**src/rtl/output_collector_pkg.sv**
```systemverilog
// Shared types and helpers for the output collector.
// beat_t is one FIFO entry: the coordinates of a beat, the channel of lane 0,
// a mask of lanes that map to real output channels, and the raw lane values.
package output_collector_pkg;

    localparam int LANES       = 3;
    localparam int ACC_WIDTH   = 32;
    localparam int COORD_WIDTH = 32;

    typedef struct packed {
        logic [COORD_WIDTH-1:0]                x;
        logic [COORD_WIDTH-1:0]                y;
        logic [COORD_WIDTH-1:0]                ch;
        logic [LANES-1:0]                      lane_mask;
        logic [LANES-1:0][ACC_WIDTH-1:0]       data;
    } beat_t;

    typedef enum logic [1:0] {
        ST_IDLE = 2'd0,
        ST_EMIT = 2'd1,
        ST_DONE = 2'd2
    } state_t;

    // Clamp a signed accumulator to the signed range of an out_width-bit word.
    // The result is still ACC_WIDTH wide; callers keep the low out_width bits.
    function automatic logic [ACC_WIDTH-1:0] sat_to_out(input logic [ACC_WIDTH-1:0] value,
                                                        input int out_width);
        logic signed [ACC_WIDTH-1:0] v;
        logic signed [ACC_WIDTH-1:0] max_v;
        logic signed [ACC_WIDTH-1:0] min_v;
        v     = signed'(value);
        max_v = signed'((ACC_WIDTH'(1) << (out_width - 1)) - ACC_WIDTH'(1));
        min_v = ~max_v;  // two's complement: -max-1
        if (v > max_v) begin
            return max_v;
        end
        if (v < min_v) begin
            return min_v;
        end
        return v;
    endfunction

    // Lowest lane set in the mask (0 when the mask is empty).
    function automatic logic [1:0] first_lane(input logic [LANES-1:0] mask);
        logic [1:0] lane;
        lane = '0;
        for (int k = LANES - 1; k >= 0; k--) begin
            if (mask[k]) begin
                lane = 2'(k);
            end
        end
        return lane;
    endfunction

    // Next valid lane above cur; returns cur itself when none is left.
    function automatic logic [1:0] next_lane(input logic [LANES-1:0] mask,
                                             input logic [1:0]       cur);
        logic [1:0] lane;
        lane = cur;
        for (int k = LANES - 1; k >= 0; k--) begin
            if (mask[k] && (k > int'(cur))) begin
                lane = 2'(k);
            end
        end
        return lane;
    endfunction

    function automatic logic is_last_lane(input logic [LANES-1:0] mask,
                                          input logic [1:0]       cur);
        return next_lane(mask, cur) == cur;
    endfunction

endpackage

```
**src/rtl/output_collector_fifo.sv**
```systemverilog
// sync_fifo: single-clock FIFO of beat entries.
// Ports:
//   clk, arst_n_in        clock and synchronous active-low reset
//   push_i, wr_data_i     write request and entry; taken when not full, or when
//                         full and the head is popped in the same cycle
//   pop_i                 retire the head entry
//   head_o                entry at the read pointer
//   next_o                entry behind the head (meaningful when count_o >= 2)
//   full_o, empty_o       occupancy flags
//   count_o               number of stored entries
//   almost_full_o         count_o >= DEPTH-2
module sync_fifo #(
    parameter int WIDTH = 8,
    parameter int DEPTH = 8,
    localparam int AW   = $clog2(DEPTH),
    localparam int CW   = AW + 1
) (
    input  logic             clk,
    input  logic             arst_n_in,
    input  logic             push_i,
    input  logic [WIDTH-1:0] wr_data_i,
    input  logic             pop_i,
    output logic [WIDTH-1:0] head_o,
    output logic [WIDTH-1:0] next_o,
    output logic             full_o,
    output logic             empty_o,
    output logic [CW-1:0]    count_o,
    output logic             almost_full_o
);

    logic [WIDTH-1:0] mem [DEPTH];
    logic [AW-1:0]    wr_ptr_q;
    logic [AW-1:0]    rd_ptr_q;
    logic [CW-1:0]    count_q;
    logic             do_push;
    logic             do_pop;

    assign full_o        = (count_q == CW'(DEPTH));
    assign empty_o       = (count_q == '0);
    assign count_o       = count_q;
    assign almost_full_o = (count_q >= CW'(DEPTH - 2));

    assign do_pop  = pop_i && !empty_o;
    // A full FIFO still takes a write when the head leaves in the same cycle:
    // the write lands in the slot being freed.
    assign do_push = push_i && (!full_o || do_pop);

    always_ff @(posedge clk) begin
        if (!arst_n_in) begin
            wr_ptr_q <= '0;
            rd_ptr_q <= '0;
            count_q  <= '0;
        end else begin
            if (do_push) begin
                wr_ptr_q <= wr_ptr_q + AW'(1);
            end
            if (do_pop) begin
                rd_ptr_q <= rd_ptr_q + AW'(1);
            end
            count_q <= count_q + CW'(do_push) - CW'(do_pop);
        end
    end

    always_ff @(posedge clk) begin
        if (do_push) begin
            mem[wr_ptr_q] <= wr_data_i;
        end
    end

    // Pointers wrap naturally because DEPTH is a power of two.
    assign head_o = mem[rd_ptr_q];
    assign next_o = mem[rd_ptr_q + AW'(1)];

endmodule

```
**src/rtl/output_collector.sv**
```systemverilog
// output_collector: buffers 3-lane accumulator beats, saturates each valid lane
// to a signed OUT_WIDTH word and hands the words to the host one per
// valid/ready handshake, pulsing frame_done after the last word of a frame.
// Ports:
//   clk, arst_n_in                 clock and synchronous active-low reset
//   output_valid/_x/_y/_ch         beat strobe, coordinates and lane-0 channel
//   ods_data                       lane k in bits [k*ACC_WIDTH +: ACC_WIDTH]
//   almost_full                    FIFO holds >= FIFO_DEPTH-2 beats
//   overflow                       sticky: a beat was dropped on a full FIFO
//   host_valid/ready/data/x/y/ch   registered host word stream
//   frame_done                     one-cycle pulse after the frame's last word
module output_collector
    import output_collector_pkg::*;
#(
    parameter int FEATURE_MAP_WIDTH  = 1024,
    parameter int FEATURE_MAP_HEIGHT = 1024,
    parameter int OUTPUT_NB_CHANNELS = 64,
    parameter int OUT_WIDTH          = 16,
    parameter int FIFO_DEPTH         = 8
) (
    input  logic                       clk,
    input  logic                       arst_n_in,
    input  logic                       output_valid,
    input  logic [31:0]                output_x,
    input  logic [31:0]                output_y,
    input  logic [31:0]                output_ch,
    input  logic [LANES*ACC_WIDTH-1:0] ods_data,
    output logic                       almost_full,
    output logic                       overflow,
    output logic                       host_valid,
    input  logic                       host_ready,
    output logic [OUT_WIDTH-1:0]       host_data,
    output logic [31:0]                host_x,
    output logic [31:0]                host_y,
    output logic [31:0]                host_ch,
    output logic                       frame_done
);

    localparam int          CW          = $clog2(FIFO_DEPTH) + 1;
    localparam logic [31:0] FRAME_WORDS =
        32'(FEATURE_MAP_WIDTH * FEATURE_MAP_HEIGHT * OUTPUT_NB_CHANNELS);

    beat_t         in_beat;
    beat_t         head_beat;
    beat_t         next_beat;
    beat_t         pop_src;
    beat_t         load_beat;
    logic          push_req;
    logic          fifo_pop;
    logic          fifo_full;
    logic          fifo_empty;
    logic          fifo_almost_full;
    logic [CW-1:0] fifo_count;

    state_t                state_q, state_d;
    logic [1:0]            lane_q, lane_d;
    logic [31:0]           word_cnt_q, word_cnt_d;
    logic                  mid_frame_q, mid_frame_d;
    logic                  host_valid_q, host_valid_d;
    logic [OUT_WIDTH-1:0]  host_data_q, host_data_d;
    logic [31:0]           host_x_q, host_x_d;
    logic [31:0]           host_y_q, host_y_d;
    logic [31:0]           host_ch_q, host_ch_d;
    logic                  frame_done_q, frame_done_d;
    logic                  overflow_q, overflow_d;
    logic                  load_en;
    logic [1:0]            load_lane;
    logic [1:0]            nxt_lane;
    logic                  frame_end;

    function automatic logic [OUT_WIDTH-1:0] lane_word(input beat_t b, input logic [1:0] lane);
        logic [ACC_WIDTH-1:0] sat;
        sat = sat_to_out(b.data[lane], OUT_WIDTH);
        return sat[OUT_WIDTH-1:0];
    endfunction

    // Lane mask is frozen at push time; 33-bit sum avoids wrap on huge channels.
    always_comb begin
        in_beat.x         = output_x;
        in_beat.y         = output_y;
        in_beat.ch        = output_ch;
        in_beat.data      = ods_data;
        in_beat.lane_mask = '0;
        for (int k = 0; k < LANES; k++) begin
            in_beat.lane_mask[k] = (({1'b0, output_ch} + 33'(k)) < 33'(OUTPUT_NB_CHANNELS));
        end
    end

    // A beat with no valid lane would produce no words; it is not stored.
    assign push_req   = output_valid && (in_beat.lane_mask != '0);
    assign overflow_d = overflow_q | (push_req && fifo_full && !fifo_pop);

    sync_fifo #(
        .WIDTH ($bits(beat_t)),
        .DEPTH (FIFO_DEPTH)
    ) u_fifo (
        .clk           (clk),
        .arst_n_in     (arst_n_in),
        .push_i        (push_req),
        .wr_data_i     (in_beat),
        .pop_i         (fifo_pop),
        .head_o        (head_beat),
        .next_o        (next_beat),
        .full_o        (fifo_full),
        .empty_o       (fifo_empty),
        .count_o       (fifo_count),
        .almost_full_o (fifo_almost_full)
    );

    always_comb begin
        state_d      = state_q;
        lane_d       = lane_q;
        word_cnt_d   = word_cnt_q;
        mid_frame_d  = mid_frame_q;
        host_valid_d = host_valid_q;
        host_data_d  = host_data_q;
        host_x_d     = host_x_q;
        host_y_d     = host_y_q;
        host_ch_d    = host_ch_q;
        frame_done_d = 1'b0;
        fifo_pop     = 1'b0;
        load_en      = 1'b0;
        load_beat    = head_beat;
        load_lane    = lane_q;
        nxt_lane     = next_lane(head_beat.lane_mask, lane_q);
        frame_end    = (word_cnt_q == FRAME_WORDS - 32'd1);
        // After popping the head, the following word comes from the second
        // entry, or straight from a beat being pushed into an otherwise empty FIFO.
        pop_src      = (fifo_count > CW'(1)) ? next_beat : in_beat;

        case (state_q)
            ST_IDLE: begin
                if (!fifo_empty) begin
                    load_en   = 1'b1;
                    load_lane = first_lane(head_beat.lane_mask);
                    state_d   = ST_EMIT;
                end
            end
            ST_EMIT: begin
                if (host_ready) begin
                    word_cnt_d = word_cnt_q + 32'd1;
                    if (is_last_lane(head_beat.lane_mask, lane_q)) begin
                        fifo_pop = 1'b1;
                        if (frame_end) begin
                            state_d      = ST_DONE;
                            mid_frame_d  = 1'b0;
                            host_valid_d = 1'b0;
                            frame_done_d = 1'b1;
                        end else if ((fifo_count > CW'(1)) || push_req) begin
                            load_en   = 1'b1;
                            load_beat = pop_src;
                            load_lane = first_lane(pop_src.lane_mask);
                        end else begin
                            state_d      = ST_IDLE;
                            host_valid_d = 1'b0;
                        end
                    end else if (frame_end) begin
                        // Frame ended inside a beat: remember where to resume.
                        state_d      = ST_DONE;
                        mid_frame_d  = 1'b1;
                        lane_d       = nxt_lane;
                        host_valid_d = 1'b0;
                        frame_done_d = 1'b1;
                    end else begin
                        load_en   = 1'b1;
                        load_lane = nxt_lane;
                    end
                end
            end
            ST_DONE: begin
                word_cnt_d  = '0;
                mid_frame_d = 1'b0;
                if (mid_frame_q) begin
                    load_en = 1'b1;
                    state_d = ST_EMIT;
                end else if (!fifo_empty) begin
                    load_en   = 1'b1;
                    load_lane = first_lane(head_beat.lane_mask);
                    state_d   = ST_EMIT;
                end else begin
                    state_d = ST_IDLE;
                end
            end
            default: begin
                state_d = ST_IDLE;
            end
        endcase

        if (load_en) begin
            lane_d       = load_lane;
            host_valid_d = 1'b1;
            host_data_d  = lane_word(load_beat, load_lane);
            host_x_d     = load_beat.x;
            host_y_d     = load_beat.y;
            host_ch_d    = load_beat.ch + 32'(load_lane);
        end
    end

    always_ff @(posedge clk) begin
        if (!arst_n_in) begin
            state_q      <= ST_IDLE;
            lane_q       <= '0;
            word_cnt_q   <= '0;
            mid_frame_q  <= 1'b0;
            host_valid_q <= 1'b0;
            host_data_q  <= '0;
            host_x_q     <= '0;
            host_y_q     <= '0;
            host_ch_q    <= '0;
            frame_done_q <= 1'b0;
            overflow_q   <= 1'b0;
        end else begin
            state_q      <= state_d;
            lane_q       <= lane_d;
            word_cnt_q   <= word_cnt_d;
            mid_frame_q  <= mid_frame_d;
            host_valid_q <= host_valid_d;
            host_data_q  <= host_data_d;
            host_x_q     <= host_x_d;
            host_y_q     <= host_y_d;
            host_ch_q    <= host_ch_d;
            frame_done_q <= frame_done_d;
            overflow_q   <= overflow_d;
        end
    end

    assign almost_full = fifo_almost_full;
    assign overflow    = overflow_q;
    assign host_valid  = host_valid_q;
    assign host_data   = host_data_q;
    assign host_x      = host_x_q;
    assign host_y      = host_y_q;
    assign host_ch     = host_ch_q;
    assign frame_done  = frame_done_q;

endmodule

```
**config.mk**
```make
export PLATFORM = asap7
export DESIGN_NAME = output_collector
export DESIGN_NICKNAME = d
export VERILOG_FILES = /design/src/rtl/output_collector_pkg.sv /design/src/rtl/output_collector_fifo.sv /design/src/rtl/output_collector.sv
export SDC_FILE = /design/constraint.sdc
export NUM_CORES = 2
export LEC_CHECK = 0
export ABC_AREA = 1
export BUFFER_PORTS_ARGS = -buffer_cell BUFx2_ASAP7_75t_R
export CAP_MARGIN = 5
export CELL_PAD_IN_SITES_DETAIL_PLACEMENT = 1
export CELL_PAD_IN_SITES_GLOBAL_PLACEMENT = 1
export CORE_UTILIZATION = 47
export CORNER = WC
export CTS_CLUSTER_DIAMETER = 10
export DETAILED_ROUTE_END_ITERATION = 8
export PLACE_DENSITY = 0.84
export SYNTH_ARGS = -nofsm -noshare
export SYNTH_HDL_FRONTEND = slang
export SYNTH_HIERARCHICAL = 1
export SYNTH_MINIMUM_KEEP_SIZE = 0
export SYNTH_SLANG_ARGS = --single-unit
```
**constraint.sdc**
```tcl
# times in ps, capacitances in fF
create_clock -name clk -period 1630 [get_ports clk]
set_input_delay 163 -clock clk [delete_from_list [all_inputs] [get_ports clk]]
set_output_delay 163 -clock clk [all_outputs]
set_load 1 [all_outputs]
```
Yosys cells after proc, flatten, opt, wreduce, memory -nomap -nowiden
Memory sizes are Yosys's and may differ from the RTL's. A register that Yosys moved wholly into a read port is not among the register bits. Index checks and enable logic that the tools add are counted.

Shift operators: 0. Div/mod/pow operators: 0. $add $sub $neg: 8. Bitwise logic cells: 1. Equal/unequal tests: 12. Reduce and logical (&&, ||, !) cells: 26. Multiplexer cells: 78. Order comparisons: 10. Multiply operators: 0.

Operator list (number): $mux W195 (6); $lt A33 B7 Y1 const B (2); $bmux W32 S2 (1); $mux W16 (4); $mux W32 (2); $pmux W32 S2 (1); $mux W2 (28); $add A32 B1 Y33 const B (1); $add A32 B2 Y33 const B (1); $add A32 B1 Y32 const B (1); $add A32 B2 Y32 (1); $eq A32 B26 Y1 const B (1); $gt A32 B16 Y1 const B (1); $lt A32 B16 Y1 const B (1); $lt A32 B7 Y1 const B (1); $mux W1 (30); $pmux W2 S3 (2); $reduce_and A4 Y1 (3); $ne A3 B3 Y1 const B (3); $ne A2 B2 Y1 const B (4); $reduce_bool A2 Y1 (4); $logic_and A1 B1 Y1 (7); $add A3 B1 Y3 const B (2); $mux W3 (2); other kinds (21) (26).

Output and inout port bits: 116. ROM bits: 0. Logic and storage cells: 150. Flip-flop bits (word level): 162. Memories: 1. Bits in latches: 0. RAM bits: 1560. Input bits: 196.

Memory list: u_fifo.mem (words 8, width 195, read ports 2, clocked after Yosys merged registers in 1, wr ports 1, line output_collector_fifo.sv:31) `logic [WIDTH-1:0] mem [DEPTH];`.

Depth between registers and ports, before layout
Word-level depth: 20. Gate-level depth with buffers: 30. Depth with buffers taken out: 26.

Cells and area by module
The synthesis kept the hierarchy.

Modules (own cells, without submodules): sync_fifo (seq. area each 458.687 µm², instances 1, cells an instance 10732, area each 1272.018 µm²); output_collector (seq. area each 44.323 µm², instances 1, cells an instance 2548, area each 256.564 µm²).

Worst setup path after synthesis
OpenSTA, ideal clock, no wires.

Path kind: register to register. Start point: reg with a tool-made name. End point: reg host_ch_q[25], in the netlist host_ch[25]. Data arrival time: 1238.3 ps. Clock period less this slack: 1266.6 ps. Buffers on the path: 9. Library setup time: 28.3 ps. Path slack: 363.4 ps. Cell stages (with the launch flop): 31. Cells stage by stage: DFFHQNx1 BUFx2 INVx1 BUFx2 BUFx2 BUFx2 OA21x2 OAI21x1 NAND2x1 AND2x2 INVx1 AO21x1 AND2x2 AND2x4 BUFx2 BUFx2 BUFx2 BUFx2 BUFx2 OA211x2 AO21x1 FAx1 INVx1 NAND2x1 NOR2x1 AND3x1 NAND2x1 NOR2x1 NAND2x1 XOR2x2 OA21x2.

RTL lines: to (signal assigned) (line output_collector.sv:221) `host_ch_q <= host_ch_d;`; to (decl) (line output_collector.sv:63) `logic [31:0] host_ch_q, host_ch_d;`.

==> metrics <==
outcome finished clean; routed wl M3 20.9 mm; Max Slew Vio Count 0; Syn Nets 13500; Synth top area share 0.329; Die ar. 3480 um^2; Gate Count Post-Synth 13300; WL final 42.1 mm; CP Data Required Time 1786 ps; fin nets 12900; critical path class reg2reg; post-DP HPWL 25.2 mm; CTS Buf Count 118; count leader, synth AO21x1; Hold Fails Final Rpt 0; Ports 312; Worst Tran Pin Value 319 ps; # H-tree levels 3; Flop pwr share 0.470; die height 59.0 um; Starting Density 0.473; Int Power 0.00165 W; Core Box Area 3230 um^2; net switching power 0.000432 W; ys flop type DFFHQNx1; post_cts resized 0; DR vias 114000; antenna viol nets, final 0; pin count of the biggest net entering global routing 96; WL per Instance 3.15 um; total gr overflow 0; first-pass GRT wire length 61.6 mm; Iter 0 DRT Violations 2041; Via density 8.52; Mapped Area 1530 um^2; Post-CTS Setup Inserts 0; Layout area overhead 2.03%; RSZ-0062 raised after global routing false; switch share 0.205; CTS tree done; Seq/Total Area, Yosys 0.329; I/O Buffers 311; gr usage total 0.140; cell taking the most area after synthesis DFFHQNx1; critical path capture point type register; Std-Cell Rows 210; fmax 677 MHz; Worst-Skew Late Latency 174 ps; Min Clock Period, post-route 1477 ps; fin crit share 0.906; CTS sink cnt 1725; Synth top cells by count 2532 x AO21x1, 1947 x INVx1, 1725 x DFFHQNx1; headroom to the max-slew limit 0.00368; Avg Inst Size Synth 0.115 um^2; number of unique standard cell types used by synthesis 44; # hold bufs at CTS 0; DRC Markers 0; CP Data Arrival Time 1634 ps; M4 wire length 4.80 mm; Ant. Diodes 0; leak pwr 21700 nW; CTS root buf BUFx16f; routed length on M2 15.4 mm; layout cell share with drive strength beyond 1 0.158; Design Power 0.00211 W; Clock transition at path regs 22 ps; CP max FO 60; max-cap violations 0; power share of the clock group 0.503; Util after Layout 0.483; Comb power frac 0.027; post-synthesis register bit count 1725; vias in the first global route 105000; Worst setup SP type register; synth top area cells DFFHQNx1 33%, AO21x1 14%, OAI21x1 8.0%; HP Class in2reg; setup TNS 0 ps; Power per Cell Area 1350 nW/um^2; clock buffer depth 4; DRT Pass-1 Iters 5; Final Wtd Congestion 0.586; Setup Skew 19.5 ps; Chip Width 59.0 um; Final Setup Violations 0; Synth warnings 33; worst vdd ir 1.02 mV; Async S/R FF share, synth 0
-- state kept, by name (all words and copies together), names as in the netlist, named ones only --
register and count:
state_q 2, lane_q 2, u_fifo/count_o 4, host_data 16, frame_done 1, host_y 32
overflow 1, host_x 32, u_fifo/rd_ptr_q 3, host_valid 1, u_fifo/wr_ptr_q 3, word_cnt_q 32
mid_frame_q 1, u_fifo/mem 1560, host_ch 32
-- kinds of logic after synthesis --
group	synth area share
xor+xnor	0.00692
flops	0.329
buf+inv	0.121
compound gates	0.378
simple gates	0.165
fa+ha+maj	0.000267
-- layout make-up --
| class | count | area, um^2 |
|---|---|---|
| fillers | 21900 | 1670 |
| multi-input cells | 8356 | 841 |
| flip-flops and latches | 1725 | 503 |
| inverters | 1955 | 86.0 |
| clock buffers | 164 | 59.1 |
| repair buffers | 507 | 43.3 |
| well taps | 632 | 18.4 |
| clock inverters | 48 | 9.24 |
-- power by group through the flow --
stage / combinational [W] / sequential [W] / clock [W]
2_1_floorplan: 0.0000484 / 0.00102 / 0
3_3_place_gp: 0.0000567 / 0.00102 / 0
3_5_place_dp: 0.0000569 / 0.00102 / 0
4_1_cts: 0.0000570 / 0.000992 / 0.00106
5_1_grt: 0.0000589 / 0.000991 / 0.00109
6_report: 0.0000573 / 0.000991 / 0.00106
-- cells in the final DEF (no fill, tap or decap), types with 8 or more instances in the layout --
master,synthesis,layout
NOR2x2,17,23
DFFHQNx1,1725,1723
AO22x1,587,587
NOR2x1,1177,1171
INVx1,1947,1939
AND4x1,14,14
BUFx16f,0,9
XOR2x2,56,56
BUFx4f,4,13
NOR3x1,8,8
INVx4,0,8
BUFx2,1080,370
AND2x2,139,139
OR3x1,14,14
XNOR2x2,10,10
OR2x2,35,35
INVx3,1,9
NAND3x1,29,29
NAND2x1,1020,1020
NAND2x2,26,26
AOI21x1,126,126
BUFx10,1,10
OA21x2,941,941
BUFx5,16,81
BUFx6f,40,31
AOI221x1,191,191
OA211x2,44,44
OAI21x1,1045,1045
AO21x1,2532,2531
BUFx3,81,39
INVx6,0,15
BUFx24,0,118
AND3x1,305,302
-- critical path: stages (launching register included) --
cell      delay, ps
DFFHQNx3        184
INVx4           145
AO21x1           52
AO21x1           24
AO21x1           31
NAND2x1          21
AND2x2           38
INVx1            15
AO21x1           45
AND2x2           43
BUFx2           127
INVx1            80
AOI21x1          51
INVx2            29
NOR2x2           95
INVx2            64
NOR2x2          132
BUFx3           152
NOR2x1           43
AO21x1           40
-- path summary, 6_finish.rpt --
kind	start	endpoint	slack [ps]	depth (start not counted)
hold reg to reg	u_fifo/mem[0][183]$_DFFE_PP_	u_fifo/mem[0][183]$_DFFE_PP_	82	1
setup reg to reg	register	u_fifo/mem[3][7]$_DFFE_PP_	153	19
setup / recovery	register	u_fifo/mem[3][7]$_DFFE_PP_	153	19
hold / removal	output_x[7]	u_fifo/mem[2][170]$_DFFE_PP_	46	2
-- metrics by stage --
stage | hold WS, ps | cell area (um^2) | setup slack (ps) | std cells
floorplan | 75.6 | 1530 | 363 | 13300
global placement | 79.8 | 1490 | 214 | 13200
detailed placement | 80.9 | 1490 | 207 | 13200
CTS | 17.8 | 1560 | 183 | 13400
global route | 30.2 | 1560 | 106 | 13400
finish | 46.2 | 1560 | 153 | 13400
-- metal layers --
layer,vias to the layer above,GRT usage
M1,42400,-
M6,0,0
M3,6784,0.299
M5,6,0.0223
M4,473,0.0306
M7,-,0
M2,64300,0.324
Note: power is estimated with default switching activity, not from simulation.
